File: src/rtl/buf_free_list.sv
// buf_free_list: free-address pool feeding ctrlBuf's enqueue side.
// Self-populates NUM_BUFFS addresses after reset or reinit, then serves one
// alloc and one free per cycle from a circular FIFO. Illegal or overflowing
// frees raise a sticky error flag.
module buf_free_list #(
  parameter int unsigned            ADDR_WIDTH  = 64,
  parameter int unsigned            NUM_BUFFS   = 21,
  parameter logic [ADDR_WIDTH-1:0]  BASE_ADDR   = {ADDR_WIDTH{1'b0}},
  parameter int unsigned            ADDR_STRIDE = 64,
  parameter int unsigned            CNT_WIDTH   = $clog2(NUM_BUFFS + 1)
) (
  input  logic                  clk,
  input  logic                  rst,
  input  logic                  reinit,
  output logic                  init_done,
  output logic                  alloc_valid,
  input  logic                  alloc_ready,
  output logic [ADDR_WIDTH-1:0] alloc_addr,
  input  logic                  free_valid,
  output logic                  free_ready,
  input  logic [ADDR_WIDTH-1:0] free_addr,
  output logic [CNT_WIDTH-1:0]  free_count,
  output logic                  err_bad_free
);

  localparam int unsigned PTR_WIDTH = (NUM_BUFFS > 1) ? $clog2(NUM_BUFFS) : 1;
  localparam int unsigned AW1       = ADDR_WIDTH + 1;
  localparam logic [PTR_WIDTH-1:0]  PTR_LAST    = PTR_WIDTH'(NUM_BUFFS - 1);
  localparam logic [CNT_WIDTH-1:0]  CNT_FULL    = CNT_WIDTH'(NUM_BUFFS);
  localparam logic [ADDR_WIDTH-1:0] STRIDE_A    = ADDR_WIDTH'(ADDR_STRIDE);
  localparam logic [ADDR_WIDTH-1:0] STRIDE_MASK = STRIDE_A - ADDR_WIDTH'(1);
  // One past the last legal address, kept one bit wider so it cannot wrap.
  localparam logic [AW1-1:0]        LIMIT_A     = {1'b0, BASE_ADDR} +
                                                  AW1'(NUM_BUFFS) * AW1'(ADDR_STRIDE);

  typedef enum logic [0:0] {ST_INIT = 1'b0, ST_READY = 1'b1} state_t;

  state_t                  state_r, state_nx;
  logic [PTR_WIDTH-1:0]    rd_ptr_r, rd_ptr_nx;
  logic [PTR_WIDTH-1:0]    wr_ptr_r, wr_ptr_nx;
  logic [CNT_WIDTH-1:0]    count_r, count_nx;
  logic                    err_r, err_nx;
  logic                    init_done_r, init_done_nx;
  logic                    alloc_valid_r, free_ready_r;
  logic [ADDR_WIDTH-1:0]   alloc_addr_r, alloc_addr_nx;
  logic                    wr_en_s;
  logic [ADDR_WIDTH-1:0]   wr_data_s;
  logic                    alloc_fire_s, free_take_s;
  logic [ADDR_WIDTH-1:0]   mem_r [0:NUM_BUFFS-1];

  // Circular pointer advance; NUM_BUFFS need not be a power of two.
  function automatic logic [PTR_WIDTH-1:0] ptr_inc(input logic [PTR_WIDTH-1:0] p);
    return (p == PTR_LAST) ? {PTR_WIDTH{1'b0}} : p + PTR_WIDTH'(1);
  endfunction

  // A returned address must be inside the pool window and stride-aligned.
  function automatic logic is_legal_free(input logic [ADDR_WIDTH-1:0] addr);
    logic [ADDR_WIDTH-1:0] off;
    off = addr - BASE_ADDR;
    return (addr >= BASE_ADDR) && ({1'b0, addr} < LIMIT_A) &&
           ((off & STRIDE_MASK) == {ADDR_WIDTH{1'b0}});
  endfunction

  // Next-state logic: population, alloc/free handshakes, error flag, reinit.
  always_comb begin
    state_nx     = state_r;
    rd_ptr_nx    = rd_ptr_r;
    wr_ptr_nx    = wr_ptr_r;
    count_nx     = count_r;
    err_nx       = err_r;
    init_done_nx = 1'b0;
    wr_en_s      = 1'b0;
    wr_data_s    = {ADDR_WIDTH{1'b0}};
    alloc_fire_s = 1'b0;
    free_take_s  = 1'b0;
    if (reinit) begin
      state_nx  = ST_INIT;
      rd_ptr_nx = {PTR_WIDTH{1'b0}};
      wr_ptr_nx = {PTR_WIDTH{1'b0}};
      count_nx  = {CNT_WIDTH{1'b0}};
      err_nx    = 1'b0;
    end else begin
      case (state_r)
        ST_INIT: begin
          // wr_ptr starts at 0 and advances once per cycle, so it doubles as idx.
          wr_en_s   = 1'b1;
          wr_data_s = BASE_ADDR + ADDR_WIDTH'(wr_ptr_r) * STRIDE_A;
          wr_ptr_nx = ptr_inc(wr_ptr_r);
          count_nx  = count_r + CNT_WIDTH'(1);
          if (wr_ptr_r == PTR_LAST) begin
            state_nx = ST_READY;
          end else begin
            state_nx = ST_INIT;
          end
        end
        ST_READY: begin
          init_done_nx = 1'b1;
          alloc_fire_s = alloc_valid_r & alloc_ready;
          // Accepted frees with a bad address are consumed but dropped.
          free_take_s  = free_valid & free_ready_r & is_legal_free(free_addr);
          if (alloc_fire_s) begin
            rd_ptr_nx = ptr_inc(rd_ptr_r);
          end else begin
            rd_ptr_nx = rd_ptr_r;
          end
          if (free_take_s) begin
            wr_en_s   = 1'b1;
            wr_data_s = free_addr;
            wr_ptr_nx = ptr_inc(wr_ptr_r);
          end else begin
            wr_ptr_nx = wr_ptr_r;
          end
          if (free_take_s && !alloc_fire_s) begin
            count_nx = count_r + CNT_WIDTH'(1);
          end else if (!free_take_s && alloc_fire_s) begin
            count_nx = count_r - CNT_WIDTH'(1);
          end else begin
            count_nx = count_r;
          end
          if (free_valid && init_done_r && (!free_ready_r || !is_legal_free(free_addr))) begin
            err_nx = 1'b1;
          end else begin
            err_nx = err_r;
          end
        end
        default: begin
          state_nx  = ST_INIT;
          rd_ptr_nx = {PTR_WIDTH{1'b0}};
          wr_ptr_nx = {PTR_WIDTH{1'b0}};
          count_nx  = {CNT_WIDTH{1'b0}};
          err_nx    = 1'b0;
        end
      endcase
    end
  end

  // Show-ahead head for next cycle; forward a write landing on the new head slot.
  always_comb begin
    alloc_addr_nx = mem_r[rd_ptr_nx];
    if (reinit) begin
      alloc_addr_nx = {ADDR_WIDTH{1'b0}};
    end else if (wr_en_s && (wr_ptr_r == rd_ptr_nx)) begin
      alloc_addr_nx = wr_data_s;
    end else begin
      alloc_addr_nx = mem_r[rd_ptr_nx];
    end
  end

  // Pool storage; contents are only meaningful behind valid pointers, so no reset.
  always_ff @(posedge clk) begin
    if (wr_en_s) begin
      mem_r[wr_ptr_r] <= wr_data_s;
    end
  end

  // State, pointers and registered outputs with asynchronous active-low reset.
  always_ff @(posedge clk or negedge rst) begin
    if (!rst) begin
      state_r       <= ST_INIT;
      rd_ptr_r      <= {PTR_WIDTH{1'b0}};
      wr_ptr_r      <= {PTR_WIDTH{1'b0}};
      count_r       <= {CNT_WIDTH{1'b0}};
      err_r         <= 1'b0;
      init_done_r   <= 1'b0;
      alloc_valid_r <= 1'b0;
      free_ready_r  <= 1'b0;
      alloc_addr_r  <= {ADDR_WIDTH{1'b0}};
    end else begin
      state_r       <= state_nx;
      rd_ptr_r      <= rd_ptr_nx;
      wr_ptr_r      <= wr_ptr_nx;
      count_r       <= count_nx;
      err_r         <= err_nx;
      init_done_r   <= init_done_nx;
      alloc_valid_r <= init_done_nx && (count_nx != {CNT_WIDTH{1'b0}});
      free_ready_r  <= init_done_nx && (count_nx != CNT_FULL);
      alloc_addr_r  <= alloc_addr_nx;
    end
  end

  assign init_done    = init_done_r;
  assign alloc_valid  = alloc_valid_r;
  assign free_ready   = free_ready_r;
  assign alloc_addr   = alloc_addr_r;
  assign free_count   = count_r;
  assign err_bad_free = err_r;

endmodule

File: config.mk
export PLATFORM = asap7
export DESIGN_NAME = buf_free_list
export DESIGN_NICKNAME = d
export VERILOG_FILES = /design/src/rtl/buf_free_list.sv
export SDC_FILE = /design/constraint.sdc
export NUM_CORES = 2
export LEC_CHECK = 0
export BUFFER_PORTS_ARGS = -buffer_cell BUFx2_ASAP7_75t_R
export CORE_MARGIN = 1.2
export CORE_UTILIZATION = 38
export CORNER = BC
export CTS_BUF_LIST = BUFx4_ASAP7_75t_R BUFx8_ASAP7_75t_R BUFx16f_ASAP7_75t_R
export CTS_CLUSTER_DIAMETER = 25
export DETAILED_ROUTE_END_ITERATION = 8
export PLACE_DENSITY = 0.64
export SYNTH_ARGS = -nofsm -noshare
export SYNTH_HDL_FRONTEND = slang
export SYNTH_SLANG_ARGS = --single-unit
File: constraint.sdc
# times in ps, capacitances in fF
create_clock -name clk -period 285 [get_ports clk]
set_input_delay 57 -clock clk [delete_from_list [all_inputs] [get_ports clk]]
set_output_delay 57 -clock clk [all_outputs]
set_load 2 [all_outputs]
==> results_dict.tcl <==
set metrics [dict create \
    dp_cells 1090 \
    drc_errors 0 \
    hp-class "in2async" \
    dieWidth_um 19.2 \
    place.gp.congestion 0.583 \
    synthCells 845 \
    syn_area_um2 107 \
    skew_ps 8.84 \
    finalPower_uw 2400 \
    synth_cell_type_count 40 \
    initial_core_util_pct 39.0 \
    hpwl_mm 1.92 \
    cts_max_path_buffers 2 \
    via_per_inst 7.31 \
    vias 8221 \
    grt_use_total_pct 8.43 \
    critPathMaxFanout 17 \
    p_leak_uw 0.0819 \
    area_growth_pct 18.5 \
    worst_pin_slew_ps 92.9 \
    multi_input_area_um2 56.6 \
    holdWs_ps 1.92 \
    layout.nets 1059 \
    layout-drive-gt1-share_pct 41.0 \
    post-route-period-util_pct 97.2 \
    synth_fa_ha_area_share_pct 0 \
    cts.repair.resized 0 \
    routedWlPerCell_um 2.26 \
    min_period_ps 277 \
    fin_ws_ps 8.00 \
    slew_headroom_pct 71.0 \
    stdcell_count 1125 \
    fmax_ghz 3.61 \
    setup_violations 0 \
    ant_nets 0 \
    cts_sinks 130 \
    numPortBuffers 82 \
    syn_area_per_cell_um2 0.127 \
    ioPinCount 142 \
    timing.setup.tns_ps 0 \
    rsz0062_at_grt "no" \
    synth_simple_gate_area_share_pct 25.3 \
    required_ps 350 \
    clockRootBuffer "BUFx4" \
    power_density_nw_per_um2 18800 \
    cts_htree_levels 4 \
    antennaDiodeCount 0 \
    synth_comb_area_leader "compound AO/OA/AOI/OAI gates" \
    dp_slack_ps -20.6 \
    synth_compound_gate_area_share_pct 26.5 \
    max_cap_violations 0 \
    cts.clk_slew.worst_paths_ps 12 \
    regArea_um2 40.1 \
    crit_path_end_kind "flip-flop" \
    dieArea_um2 369 \
    grt.overflow.total 0 \
    yosys_warnings 1 \
    grt_pass1_wl_mm 3.94 \
    cts_tree "built" \
    finalHoldViolCount 0 \
    fill_cells 1377 \
    cp.arrival_ps 342 \
    drt_iter0_markers 227 \
    synth_seq_cells 130 \
    clk_latency_ps 79 \
    maxSlewViolCount 0 \
    num_rows 61 \
    finalWirelength_mm 2.54 \
    grt_max_degree 31 \
    status "finished clean" \
    rrSetupSlack_ps 8 \
    ir_drop_v 0.00746 \
    firstDrtPassIters 4 \
    core-area_um2 276 \
    cts_buffers 17 \
    grt_pass1_vias 7370 \
    die_h_um 19.2 \
    ys_seq_area_share_pct 37.3 \
    start_kind "flip-flop" \
    criticalPathCategory "reg2reg" \
    synth_xor_area_share_pct 0.896 \
]
## synth_stat cells (all sizes together)
master	n	area (um2)
OR4	23	2.42
AO21	37	3.24
XNOR2	6	0.962
NOR2	12	1.05
AND5	5	0.583
TIEHI	1	0.0437
BUF	116	8.82
AOI21	14	1.63
AOI22	3	0.437
AOI221	1	0.204
NAND2	120	10.5
OAI21	16	1.87
AO32	11	1.28
DFFHQN	105	30.6
NOR3	1	0.160
OA211	16	1.87
AO221	12	1.75
AND4	2	0.204
OA21	123	12.6
AO33	1	0.146
DFFASRHQN	25	9.48
AO31	1	0.233
TIELO	1	0.0437
OR2	27	2.39
OR3	31	2.74
AO22	1	0.131
AND3	37	3.24
OR5	10	1.17
NAND3	2	0.321
AOI211	7	1.22
OAI22	4	0.583
OA31	6	1.31
AND2	28	2.45
INV	40	1.81
## flip-flops by register name, indices dropped and copies added (netlist names)
name and flops:
free_ready 1, alloc_addr 5, alloc_valid 1, rd_ptr_r 5, err_bad_free 1, free_count 5
init_done 1, state_r 1, wr_ptr_r 5, mem_r 105
## path summary, 6_finish.rpt
path	startpoint	end	cells after the start
worst max-delay path	free_ready$_DFF_PN0_	mem_r[20][7]$_DFFE_PP_	9
worst min-delay path	rst	alloc_addr[8]$_DFF_PN0_	3
worst max register to register	free_ready$_DFF_PN0_	mem_r[20][7]$_DFFE_PP_	9
worst min register to register	mem_r[20][9]$_DFFE_PP_	alloc_addr[9]$_DFF_PN0_	3
max in group asynchronous	rst	wr_ptr_r[0]$_DFFE_PN0P_	3
min in group clk	reinit	free_count[0]$_DFF_PN0_	3
## cell usage in the layout (no fill, tap or decap), drive strengths merged, types with 3 or more instances in the layout
cell type	Yosys	final
BUF	116	181
OA21	123	123
NAND2	120	120
DFFHQN	105	105
TIELO	1	59
INV	40	50
AO21	37	37
AND3	37	37
OR3	31	31
AND2	28	28
OR2	27	27
DFFASRHQN	25	25
TIEHI	1	25
OR4	23	23
OAI21	16	16
OA211	16	16
AOI21	14	14
NOR2	12	12
AO221	12	12
AO32	11	11
OR5	10	10
AOI211	7	7
OA31	6	6
XNOR2	6	6
AND5	5	5
OAI22	4	4
AOI22	3	3
## layout make-up
cell class                 instances  share of cell area [%]
clock inverter                    11                   0.939
multi-input combinational        557                    44.5
clock buffer                      21                    5.12
inverter                          40                    1.42
sequential                       130                    31.5
tap                              122                    2.79
tie                               84                    2.88
timing repair buffer             160                    10.9
## worst max-delay path: stages, from the launching register on
cell         delay [ps]
DFFASRHQNx1          42
OR4x1                27
OR5x1                36
BUFx3                16
OR3x1                21
OR3x2                29
NOR2x1               16
AO32x1               28
BUFx6f               21
OA21x2               21
## logic make-up (layout without fill, tap and decap cells)
logic type | count (synthesis) | count (layout)
AND/OR/NAND/NOR | 298 | 298
AO/OA/AOI/OAI | 253 | 253
buffers and inverters | 156 | 232
flip-flops | 130 | 130
XOR/XNOR | 6 | 6
other | 2 | 84
## power by group
part / total, uW / switching, uW / internal, uW / leakage, uW
Sequential: 893 / 86.3 / 807 / 0.0183
Clock: 1070 / 370 / 704 / 0.00735
Combinational: 430 / 172 / 258 / 0.0562
Total: 2400 / 628 / 1770 / 0.0819
## through the flow
stage / instance area, um2 / util, %
after global routing: 127 / 46.2
after global placement: 119 / 43.3
after floorplan: 112 / -
after detailed placement: 119 / 43.3
after CTS: 127 / 46.1
final: 127 / 46.2
## what timing repair did
item,4_1_cts,5_1_grt
hold endpoints to repair,25,5
hold buffers,1,1
setup buffers,0,1
setup endpoints to repair,0,2
## metal layers
layer / wire length, um / part of all wire, % / vias to the layer above / track usage [%]
M4: 264 / 10 / 110 / 2.58
M3: 1160 / 45 / 553 / 16.1
M2: 1000 / 39 / 4456 / 20.4
M5: 117 / 4.6 / 0 / 2.26
M1: - / - / 3102 / -
M6: 0 / 0 / 0 / 0
M7: 0 / 0 / - / 0
(Power assumes the default switching activity.)
